--- src/rtl/cpu_pkg.sv ---
// Shared CPU definitions: sequencer state encodings, opcode constants, opcode classes.
// Latency: n/a (types and constants only).
// Backpressure: n/a.
//
// The control unit decodes while the sequencer sits in ST_DECODE, so that state
// is fixed at 3'b001. Encoding 3'b101 is unused. The control unit should use the
// OP_* constants below rather than its own literals.
package cpu_pkg;

  typedef enum logic [2:0] {
    ST_FETCH     = 3'b000,
    ST_DECODE    = 3'b001,
    ST_EXECUTE   = 3'b010,
    ST_MEMORY    = 3'b011,
    ST_WRITEBACK = 3'b100,
    ST_HALT      = 3'b110,
    ST_FAULT     = 3'b111
  } state_e;

  // Opcodes 0..OP_ALU_MAX are register-to-register ALU operations.
  localparam logic [3:0] OP_ALU_MAX = 4'd10;
  localparam logic [3:0] OP_LOAD    = 4'd11;
  localparam logic [3:0] OP_STORE   = 4'd12;
  localparam logic [3:0] OP_BEQ     = 4'd13;
  localparam logic [3:0] OP_BNE     = 4'd14;
  localparam logic [3:0] OP_JUMP    = 4'd15;

  // Routing class used by the sequencer in EXECUTE.
  typedef enum logic [1:0] {
    CLS_ALU,
    CLS_LOAD,
    CLS_STORE,
    CLS_CTRL    // branches and jump: retire in EXECUTE
  } op_class_e;

  function automatic op_class_e op_class(input logic [3:0] op);
    op_class_e cls;
    if (op <= OP_ALU_MAX)     cls = CLS_ALU;
    else if (op == OP_LOAD)   cls = CLS_LOAD;
    else if (op == OP_STORE)  cls = CLS_STORE;
    else                      cls = CLS_CTRL;
    return cls;
  endfunction

endpackage

--- src/rtl/cpu_sequencer_wait_timer.sv ---
// Wait-state timer: counts cycles spent waiting on a memory ready.
// Latency: expired_o is combinational from the count and count_en_i.
// Backpressure: none; the owner decides when a wait is in progress.
//
// Ports:
//   clk, reset   clock and asynchronous active-high reset
//   clear_i      zero the count (takes priority over count_en_i)
//   count_en_i   a waiting cycle with ready low
//   expired_o    this waiting cycle is the MAX_WAIT-th in a row
module wait_timer #(
  parameter int MAX_WAIT = 15
) (
  input  logic clk,
  input  logic reset,
  input  logic clear_i,
  input  logic count_en_i,
  output logic expired_o
);

  localparam logic [7:0] LAST = 8'(MAX_WAIT - 1);

  logic [7:0] cnt_q;

  always_ff @(posedge clk or posedge reset) begin
    if (reset) begin
      cnt_q <= 8'd0;
    end else if (clear_i) begin
      cnt_q <= 8'd0;
    end else if (count_en_i) begin
      cnt_q <= cnt_q + 8'd1;
    end
  end

  // The owner leaves the wait state on expiry, so the count never needs to saturate.
  assign expired_o = count_en_i && (cnt_q == LAST);

endmodule

--- src/rtl/cpu_sequencer.sv ---
// Multi-cycle instruction sequencer driving the control-unit state bus and memory handshakes.
// Latency: ALU 4, load 5, store 4, branch/jump 3 cycles with ready on the first cycle.
// Backpressure: holds FETCH/MEMORY while ready is low; MAX_WAIT cycles of low ready park it in FAULT.
//
// Ports:
//   clk, reset            clock, asynchronous active-high reset
//   op_code               opcode of the current IR (valid from DECODE on)
//   imem_ready/dmem_ready memory completion inputs, only honoured in FETCH/MEMORY
//   halt_req              stop at the next retire boundary
//   state                 current state (see cpu_pkg::state_e)
//   imem_req, ir_write, dmem_req, wb_en, pc_update, halted, fault   strobes decoded from state
//   instr_count           retired instructions, wraps
module cpu_sequencer
  import cpu_pkg::*;
#(
  parameter int MAX_WAIT = 15,
  parameter int CNT_W    = 16
) (
  input  logic             clk,
  input  logic             reset,
  input  logic [3:0]       op_code,
  input  logic             imem_ready,
  input  logic             dmem_ready,
  input  logic             halt_req,
  output logic [2:0]       state,
  output logic             imem_req,
  output logic             ir_write,
  output logic             dmem_req,
  output logic             wb_en,
  output logic             pc_update,
  output logic             halted,
  output logic             fault,
  output logic [CNT_W-1:0] instr_count
);

  state_e           state_q, state_d;
  logic [CNT_W-1:0] count_q;
  op_class_e        cls;
  logic             waiting;
  logic             ready_sel;
  logic             expired;
  logic             retire;

  assign cls = op_class(op_code);

  // Only the ready belonging to the current wait state is looked at; strays are ignored.
  always_comb begin
    waiting   = (state_q == ST_FETCH) || (state_q == ST_MEMORY);
    ready_sel = (state_q == ST_FETCH) ? imem_ready : dmem_ready;
  end

  // The timer restarts whenever we are outside a wait state or the wait completes,
  // so every entry into FETCH or MEMORY starts from zero.
  wait_timer #(
    .MAX_WAIT (MAX_WAIT)
  ) u_wait_timer (
    .clk        (clk),
    .reset      (reset),
    .clear_i    (!waiting || ready_sel),
    .count_en_i (waiting && !ready_sel),
    .expired_o  (expired)
  );

  // Retire points: control ops in EXECUTE, stores when memory completes, everything else in WRITEBACK.
  always_comb begin
    retire = 1'b0;
    case (state_q)
      ST_EXECUTE:   retire = (cls == CLS_CTRL);
      ST_MEMORY:    retire = (cls == CLS_STORE) && dmem_ready;
      ST_WRITEBACK: retire = 1'b1;
      default:      retire = 1'b0;
    endcase
  end

  always_comb begin
    state_d = state_q;
    case (state_q)
      ST_FETCH: begin
        if (imem_ready)   state_d = ST_DECODE;
        else if (expired) state_d = ST_FAULT;
      end
      ST_DECODE:  state_d = ST_EXECUTE;
      ST_EXECUTE: begin
        if (cls == CLS_ALU)                              state_d = ST_WRITEBACK;
        else if ((cls == CLS_LOAD) || (cls == CLS_STORE)) state_d = ST_MEMORY;
      end
      ST_MEMORY: begin
        if (dmem_ready)   state_d = ST_WRITEBACK;
        else if (expired) state_d = ST_FAULT;
      end
      ST_HALT: begin
        if (!halt_req) state_d = ST_FETCH;
      end
      ST_FAULT: state_d = ST_FAULT;
      // Unused encoding 3'b101: treat as a fault rather than run on.
      default:  state_d = ST_FAULT;
    endcase
    // Every retire path overrides the class routing above.
    if (retire) state_d = halt_req ? ST_HALT : ST_FETCH;
  end

  always_ff @(posedge clk or posedge reset) begin
    if (reset) begin
      state_q <= ST_FETCH;
      count_q <= '0;
    end else begin
      state_q <= state_d;
      if (retire) count_q <= count_q + CNT_W'(1);
    end
  end

  assign state       = state_q;
  assign imem_req    = (state_q == ST_FETCH);
  assign ir_write    = (state_q == ST_FETCH) && imem_ready;
  assign dmem_req    = (state_q == ST_MEMORY);
  assign wb_en       = (state_q == ST_WRITEBACK);
  assign pc_update   = retire;
  assign halted      = (state_q == ST_HALT);
  assign fault       = (state_q == ST_FAULT);
  assign instr_count = count_q;

endmodule
--- config.mk ---
export PLATFORM = ihp-sg13g2
export DESIGN_NAME = cpu_sequencer
export DESIGN_NICKNAME = d
export VERILOG_FILES = /design/src/rtl/cpu_pkg.sv /design/src/rtl/cpu_sequencer_wait_timer.sv /design/src/rtl/cpu_sequencer.sv
export SDC_FILE = /design/constraint.sdc
export NUM_CORES = 1
export LEC_CHECK = 0
export ABC_CLOCK_PERIOD_IN_PS = 1300
export BUFFER_PORTS_ARGS = -buffer_cell sg13g2_buf_2
export CAP_MARGIN = 20
export CORE_MARGIN = 25
export CORE_UTILIZATION = 54
export DETAILED_ROUTE_END_ITERATION = 12
export PLACE_DENSITY = 0.81
export SLEW_MARGIN = 10
export SYNTH_ARGS = -nofsm -noshare
export SYNTH_HDL_FRONTEND = slang
export SYNTH_SLANG_ARGS = --single-unit
--- constraint.sdc ---
create_clock -name clk -period 1.3 [get_ports clk]
set_input_delay 0.325 -clock clk [delete_from_list [all_inputs] [get_ports clk]]
set_output_delay 0.325 -clock clk [all_outputs]
set_load 0.005 [all_outputs]
# Word level (Yosys, flattened, before mapping)
# Cells that the tools add are included.
# W data, S select, Z words.
# word_totals
register_bits	27
latchBits	0
ramBits	0
mem_bits_ro	0
input_bits	9
out_inout_bits	26
elab_cells	49
memories	0
# classes
add_sub_neg	2
n_mul	0
div_mod_pow	0
order_cmp	1
n_eq_ne	14
shift	0
n_mux	16
n_bitwise	0
reduce_logical	13
# ops
op	n
$mux W3	8
$add A16 B1 Y16 const B	1
$mux W8	2
$pmux W3 S5	1
$eq A3 B3 Y1 const B	3
$add A8 B1 Y8 const B	1
$eq A4 B4 Y1 const B	2
$eq A8 B4 Y1 const B	1
$eq A3 B2 Y1 const B	2
$eq A2 B2 Y1 const B	2
$le A4 B4 Y1 const B	1
$logic_and A1 B1 Y1	4
$mux W2	2
$ne A4 B4 Y1 const B	1
$eq A3 B1 Y1 const B	1
$logic_not A3 Y1	1
$logic_or A1 B1 Y1	3
$ne A3 B3 Y1 const B	1
$pmux W1 S3	1
$eq A2 B1 Y1 const B	1
$logic_not A1 Y1	2
$logic_not A2 Y1	1
$mux W1	2
$reduce_and A2 Y1	1
$reduce_bool A2 Y1	1

# Logic depth before layout (Yosys ltp)
# Gate-level depths: netlist of run 1.
# logic_depth
depth_word	10
depth_mapped	7
ltp_nobuf	5

# By module
# A second synthesis of run 1 with hierarchy kept.
# hier_totals
cells_unflattened	158
area_unflattened_um2	2647.2
# by_module_without_submodules
module	instances	cells_each	area_per_inst_um2	seq_area_each_um2
cpu_sequencer	1	115	1903.3	930.8
wait_timer	1	43	743.9	391.9

# Least setup slack after synthesis of run 1
# No wires, ideal clock.
# synth_timing
path_kind	input to output
start	input port op_code[1]
end	output port pc_update
t_arrival_ns	0.798
t_required_ns	0.975
slack_ns	0.177
stages	4
n_path_buf	1
path_cell_list	nor2_1 > mux2_1 > a21o_2 > buf_8
# synth_via
elab_chain_cells	7
elab_cells_between_ends	10
cone_classes	1 x order compare; 4 x eq/ne; 4 x mux; 1 x reduce/logical
# synth_lines
item	line	text
start, declared	cpu_sequencer.sv:21	input logic [3:0] op_code,
$eq A4 B4 Y1	cpu_pkg.sv:40	else if (op == OP_STORE) cls = CLS_STORE;
$mux W1	cpu_pkg.sv:40	
$mux W2	cpu_pkg.sv:39	else if (op == OP_LOAD) cls = CLS_LOAD;
$mux W2 (*)	cpu_pkg.sv:38	if (op <= OP_ALU_MAX) cls = CLS_ALU;
$eq A2 B2 Y1	cpu_sequencer.sv:69	ST_MEMORY: retire = (cls == CLS_STORE) && dmem_ready;
$logic_and A1 B1 Y1	cpu_sequencer.sv:69	
$pmux W1 S3 (*)	cpu_sequencer.sv:67	case (state_q)
end, declared	cpu_sequencer.sv:30	output logic pc_update,
# Every way passes the cells marked *; elsewhere a longest branch is shown, timed or not.

# Worst setup path in the final report of run 1
# Same ends and word-level chain as after synthesis.

==> results of run 1 <==
[layout by cell type, fill, tap and decap left out]
cell / instances
nand4_1: 7
a221oi_1: 1
xor2_1: 9
buf_1: 14
nand2b_1: 3
and4_1: 4
and2_1: 5
nor2b_1: 1
nor4_1: 2
nor3_1: 3
and4_2: 1
or2_1: 1
nand2_1: 6
nand2b_2: 1
buf_4: 2
nor2b_2: 1
nor4_2: 1
nor2_2: 2
inv_1: 10
nand3b_1: 1
nand3_1: 4
nor3_2: 1
nor2_1: 18
a21o_1: 1
a21o_2: 1
mux2_1: 1
o21ai_1: 8
or3_1: 1
a22oi_1: 2
buf_2: 42
and3_1: 3
dfrbpq_2: 2
xnor2_1: 14
dfrbpq_1: 25
a21oi_1: 3
[final cells by class]
type	instances	area (µm²)	area share, %
multi-input combinational	106	1170	38.1
clock buffer	5	45.4	1.48
inverter	9	49.0	1.60
timing repair buffer	53	466	15.2
clock inverter	1	5.44	0.178
sequential	27	1330	43.4
[layer usage]
layer / vias up / wire (µm)
Metal2: 546 / 2840
Metal3: 43 / 1920
Metal1: 627 / -
Metal4: 0 / 210
Metal5: - / 0
[through the flow]
step                      instances  util (%)
after global routing            201      69.4
after floorplan                 147         -
after detailed placement        192      67.0
after global placement          192      67.0
after CTS                       198      68.4
final                           201      69.4
[logic make-up after synthesis]
logic type,after synthesis
xor+xnor,23
flops,27
compound gates,16
buf+inv,14
simple gates,66
mux,1
[state kept, by name (all words and copies together) (netlist names)]
signal	cells
u_wait_timer.cnt_q	8
state	3
instr_count	16
[power groups by stage]
stage                     logic, mW  clock network (mW)  registers [mW]
after floorplan               0.422                   0            1.41
after global placement        0.699                   0            1.39
after detailed placement      0.726                   0            1.39
after global routing          0.853               0.277            1.39
after CTS                     0.737               0.246            1.37
final                         0.764               0.241            1.38
[worst max-delay path: stages]
cell	delay, ps
buf_2	60
nor2_1	80
mux2_1	190
a21o_2	180
buf_2	100
[timing repair]
action | in CTS | in global routing
pin swaps | 0 | 2
gates resized for setup | 3 | 5
setup buffers | 0 | 3
setup endpoints to repair | 2 | 3
[worst min path at each step]
stage | slack [ps] | endpoint
4_1_cts | 300 | instr_count[15]
2_1_floorplan | 270 | instr_count[15]
5_1_grt | 300 | state[1]
6_report | 290 | instr_count[15]
3_5_place_dp | 280 | instr_count[15]
3_3_place_gp | 280 | instr_count[7]
==> metrics.txt, run 1 <==
Mapped Nets roughly 160; cell taking the most area after synthesis dfrbpq_1; Internal 1.73 mW; hold slack 291 ps; grt ovf 0; DIE AREA 14200 µm²; busiest grt layer Metal2; Metal2 Use GR between 10 and 15%; vias in the first global route 1203; Crit Path Class input port to output port; CTS Sinks 27; Sw Pwr 655 µW; fillcell total about 210; setup slack after layout 39.8 ps; vias per cell about 6; Area contributors post-synth dfrbpq_1 (51%), xnor2_1 (7.9%), nor2_1 (5.1%), xor2_1 (5.1%), nand4_1 (2.9%); largest family of logic cells by synthesized area simple AND/OR/NAND/NOR gates; Metal3 Use GR 7.01%; Starting Density 58.6%; fin crit share 96.9%; clock-pin transition on the worst setup and hold timing paths 70 ps; flops & latches, synth 27; Sequential Power Share 57.9%; Worst Hold Path Cells 1; 1st-iter DRT viols ~110; simple-gate area share of the yosys netlist 24.6%; Combinational Power Share 32.0%; hold_sp instr_count[15]; DRC viols 0; maxcap violations 0; Clock Latency Late Sink 200 ps; Synth cell types 32; Final Hold Viols 0; P&R area growth vs syn 18.3%; R2R Path End instr_count[13]; total track usage 4.93%; pin count of the biggest net entering global routing 9; Metal4 usage in global routing 0%; Final setup viols 0; pre-CTS setup slack ~23 ps; Final Max Slew Viols 0; IO Count 35; n_diodes 0; CP Capture Type output port; Initial DRT Pass Iterations 4; hpwl dp around 4000 µm; relative slew slack 92.8%; cts hold-fix bufs 0; Setup TNS Final 0 ps; compound-cell area share of the yosys netlist roughly 6.3%; Clk network pwr share 10.1%; switching share of power 27.5%; Longest Clk Path Bufs 2; sequential area share after synthesis 51.2%; Design Area, Final 3060 µm²; post-synthesis instance area between 2000 and 3000 µm²; mean routed wirelength per cell 24.7 µm; total power 2.39 mW; share of the synthesized area in the top cell type 51.2%; count leader, synth dfrbpq_1; root buf cell buf_2; CTS tree done; measured slew at the worst slew-check pin 181 ps; R2R setup slack ~110 ps; crit path launch type input port; site row count 17; outcome finished, final reports clean; Critical Path End pc_update; Num CTS Buffers 5; Leak 100 nW; Primary FF master, synth dfrbpq_1; post-synthesis mux area share less than 1%; reg2reg start instr_count[4]; H-tree depth 2; layout cell share with drive strength beyond 1 a little over a quarter; initial antenna violation count 0; core footprint ~4400 µm²; drt total wl 4970 µm; Final nets 211; syn_area_per_cell 17.6 µm²; gpl congestion 0.523; PortBufs 34; xor and xnor fraction of the mapped netlist area 12.9%; Final Skew 4.79 ps; DR vias ~1200; Crit Path Max Fanout 8; Syn Inst Count 147; worst reg2reg path depth 6; antenna-violating nets left 0; Arrival @ worst endpoint between 900 and 1000 ps; pwr dens 780 nW/µm²; Tap Count 0; unrepaired setup endpoints after global routing true; Die H 119 µm; Post-synth top cells dfrbpq_1 (27), nor2_1 (18), xnor2_1 (14); Area after DPL 2960 µm²; DIE WIDTH between 100 and 150 µm; peak supply drop 6430 µV; first-pass GRT wire length about 7800 µm; max-fanout violation count 0; Period minus WS final 1260 ps; CP required 980 ps; worst hold path type flip-flop to flip-flop; Yosys Warn Count 1; FMAX 793 MHz; Setup crit start op_code[1]
Power figures use the tool's default switching activity.
==> run 2: changes to the inputs <==
Settings changed: ABC_CLOCK_PERIOD_IN_PS 1300 to 1400, SLEW_MARGIN 10 to not set.
Clock period 1.3 ns to 1.4 ns, I/O delays scaled along.
==> metrics.txt, run 2 (synthesis results as in run 1) <==
DIE AREA between 10000 and 15000 µm²; hpwl dp 3960 µm; Multi-input gate area 1150 µm²; Setup TNS Final 0 ps; Final Hold Viols 0; Crit Path Max Fanout 7; CP required 1050 ps; Final Max Slew Viols 0; outcome finished, final reports clean; pin count of the biggest net entering global routing 9; worst hold path type flip-flop to flip-flop; Clock Latency Late Sink 200 ps; FMAX roughly 750 MHz; Seq. cell area roughly 1300 µm²; peak supply drop 6790 µV; CP max stage delay 230 ps; reg2reg start instr_count[1]; clock-pin transition on the worst setup and hold timing paths 70 ps; vias per cell 6.09; maxcap violations 0; mean routed wirelength per cell 25.3 µm; Sw Pwr 590 µW; pwr dens 723 nW/µm²; Starting Density around three fifths; n_diodes 0; CP Capture Type output port; root buf cell buf_2; Final setup viols 0; Initial DRT Pass Iterations 4; Tap Count 0; Setup crit start state[1]; P&R area growth vs syn 15.0%; fillcell total 213; site row count 17; commonest non-fill, non-tap cell in the layout buf_2; commonest non-fill, non-tap cells in the layout buf_2 (41), dfrbpq_1 (26), nor2_1 (18); post-layout util 67.4%; layout cell share with drive strength beyond 1 24.2%; Clk network pwr share 10.3%; relative slew slack 91.6%; core footprint 4410 µm²; total power 2.15 mW; Longest Clk Path Bufs 2; Metal2 Use GR about 14%; Final Skew 2.56 ps; hold slack 299 ps; Period minus WS final 1340 ps; max reg flops 16; initial antenna violation count 0; Arrival @ worst endpoint between 900 and 1000 ps; fin crit share a little over nine tenths; total track usage approximately 5.0%; switching share of power 27.4%; setup slack after layout roughly 65 ps; Internal 1.56 mW; 1st-iter DRT viols roughly 130; R2R Path End instr_count[10]; pre-CTS setup slack 85.1 ps; Sequential Power Share 60.6%; unrepaired setup endpoints after global routing true; Combinational Power Share ~29%; Crit Path Class flip-flop to output port; Num CTS Buffers 5; R2R setup slack 140 ps; DR vias 1181; vias in the first global route roughly 1200; max-fanout violation count 0; Critical Path End pc_update; grt ovf 0; busiest grt layer Metal2; DIE WIDTH 119 µm; Final nets just over 200; CP max stage cell dfrbpq_2; Leak roughly 110 nW; gpl congestion about 0.52; drt total wl between 4000 and 5000 µm; Metal4 usage in global routing 0%; measured slew at the worst slew-check pin 210 ps; CTS tree done; IO Count 35; crit-path cells nor2b_1 -> and3_1 -> a21o_2 -> buf_2; DRC viols 0; H-tree depth 2; first-pass GRT wire length 7940 µm; Metal3 Use GR ~7.0%; cts hold-fix bufs 0; Die H 119 µm; CTS Sinks 27; crit path launch type flip-flop; antenna-violating nets left 0; worst reg2reg path depth 6; PortBufs 34
run 2: cell types whose count changed in the layout (fill, tap and decap cells not counted), sizes merged:
cell,before,now
buf,58,51
run 2: worst max-delay path, delay by kind of cell, from the launching register on:
family | cells | cell delay, ps
AOI/OAI and AO/OA | 1 | 150
buffers and inverters | 1 | 90
and+or+nand+nor | 2 | 310
DFF | 1 | 230
run 2: layout make-up:
cell class                      count  share of cell area (%)
Sequential cell                    27                    44.5
Inverter                            9                    1.65
Clock buffer                        5                    1.53
Clock inverter                      1                   0.183
Multi-Input combinational cell    106                    38.7
Timing Repair Buffer               46                    13.4
run 2: worst min-delay path by stage:
stage | start | end | slack (ps) | cells past startpoint
global route | halt_req | state[2] | 320 | 3
global placement | instr_count[10] | instr_count[10] | 280 | 1
CTS | instr_count[15] | instr_count[15] | 310 | 1
finish | instr_count[15] | instr_count[15] | 300 | 1
detailed placement | instr_count[15] | instr_count[15] | 280 | 1
floorplan | instr_count[15] | instr_count[15] | 270 | 1
run 2: stage by stage:
| step | std cells | cell area (µm²) |
|---|---|---|
| floorplan | 147 | 2590 |
| global placement | 188 | 2920 |
| detailed placement | 188 | 2920 |
| CTS | 194 | 2970 |
| global route | 194 | 2970 |
| finish | 194 | 2970 |
run 2: repair_timing:
action / in CTS / in global routing
gates resized for setup: 0 / 1
setup buffers: 0 / 0
endpoints found under the setup margin: 0 / 3
run 2: metal layers:
layer / wire (µm) / vias to the layer above
Metal1: - / 613
Metal3: 1910 / 29
Metal2: 2860 / 539
Metal5: 0 / -
Metal4: 133 / 0
run 2: power by group through the flow:
stage | combinational [mW] | sequential [mW] | clock, mW
floorplan | 0.392 | 1.31 | 0
global placement | 0.606 | 1.31 | 0
detailed placement | 0.625 | 1.32 | 0
CTS | 0.628 | 1.30 | 0.232
global route | 0.699 | 1.32 | 0.265
finish | 0.626 | 1.30 | 0.223
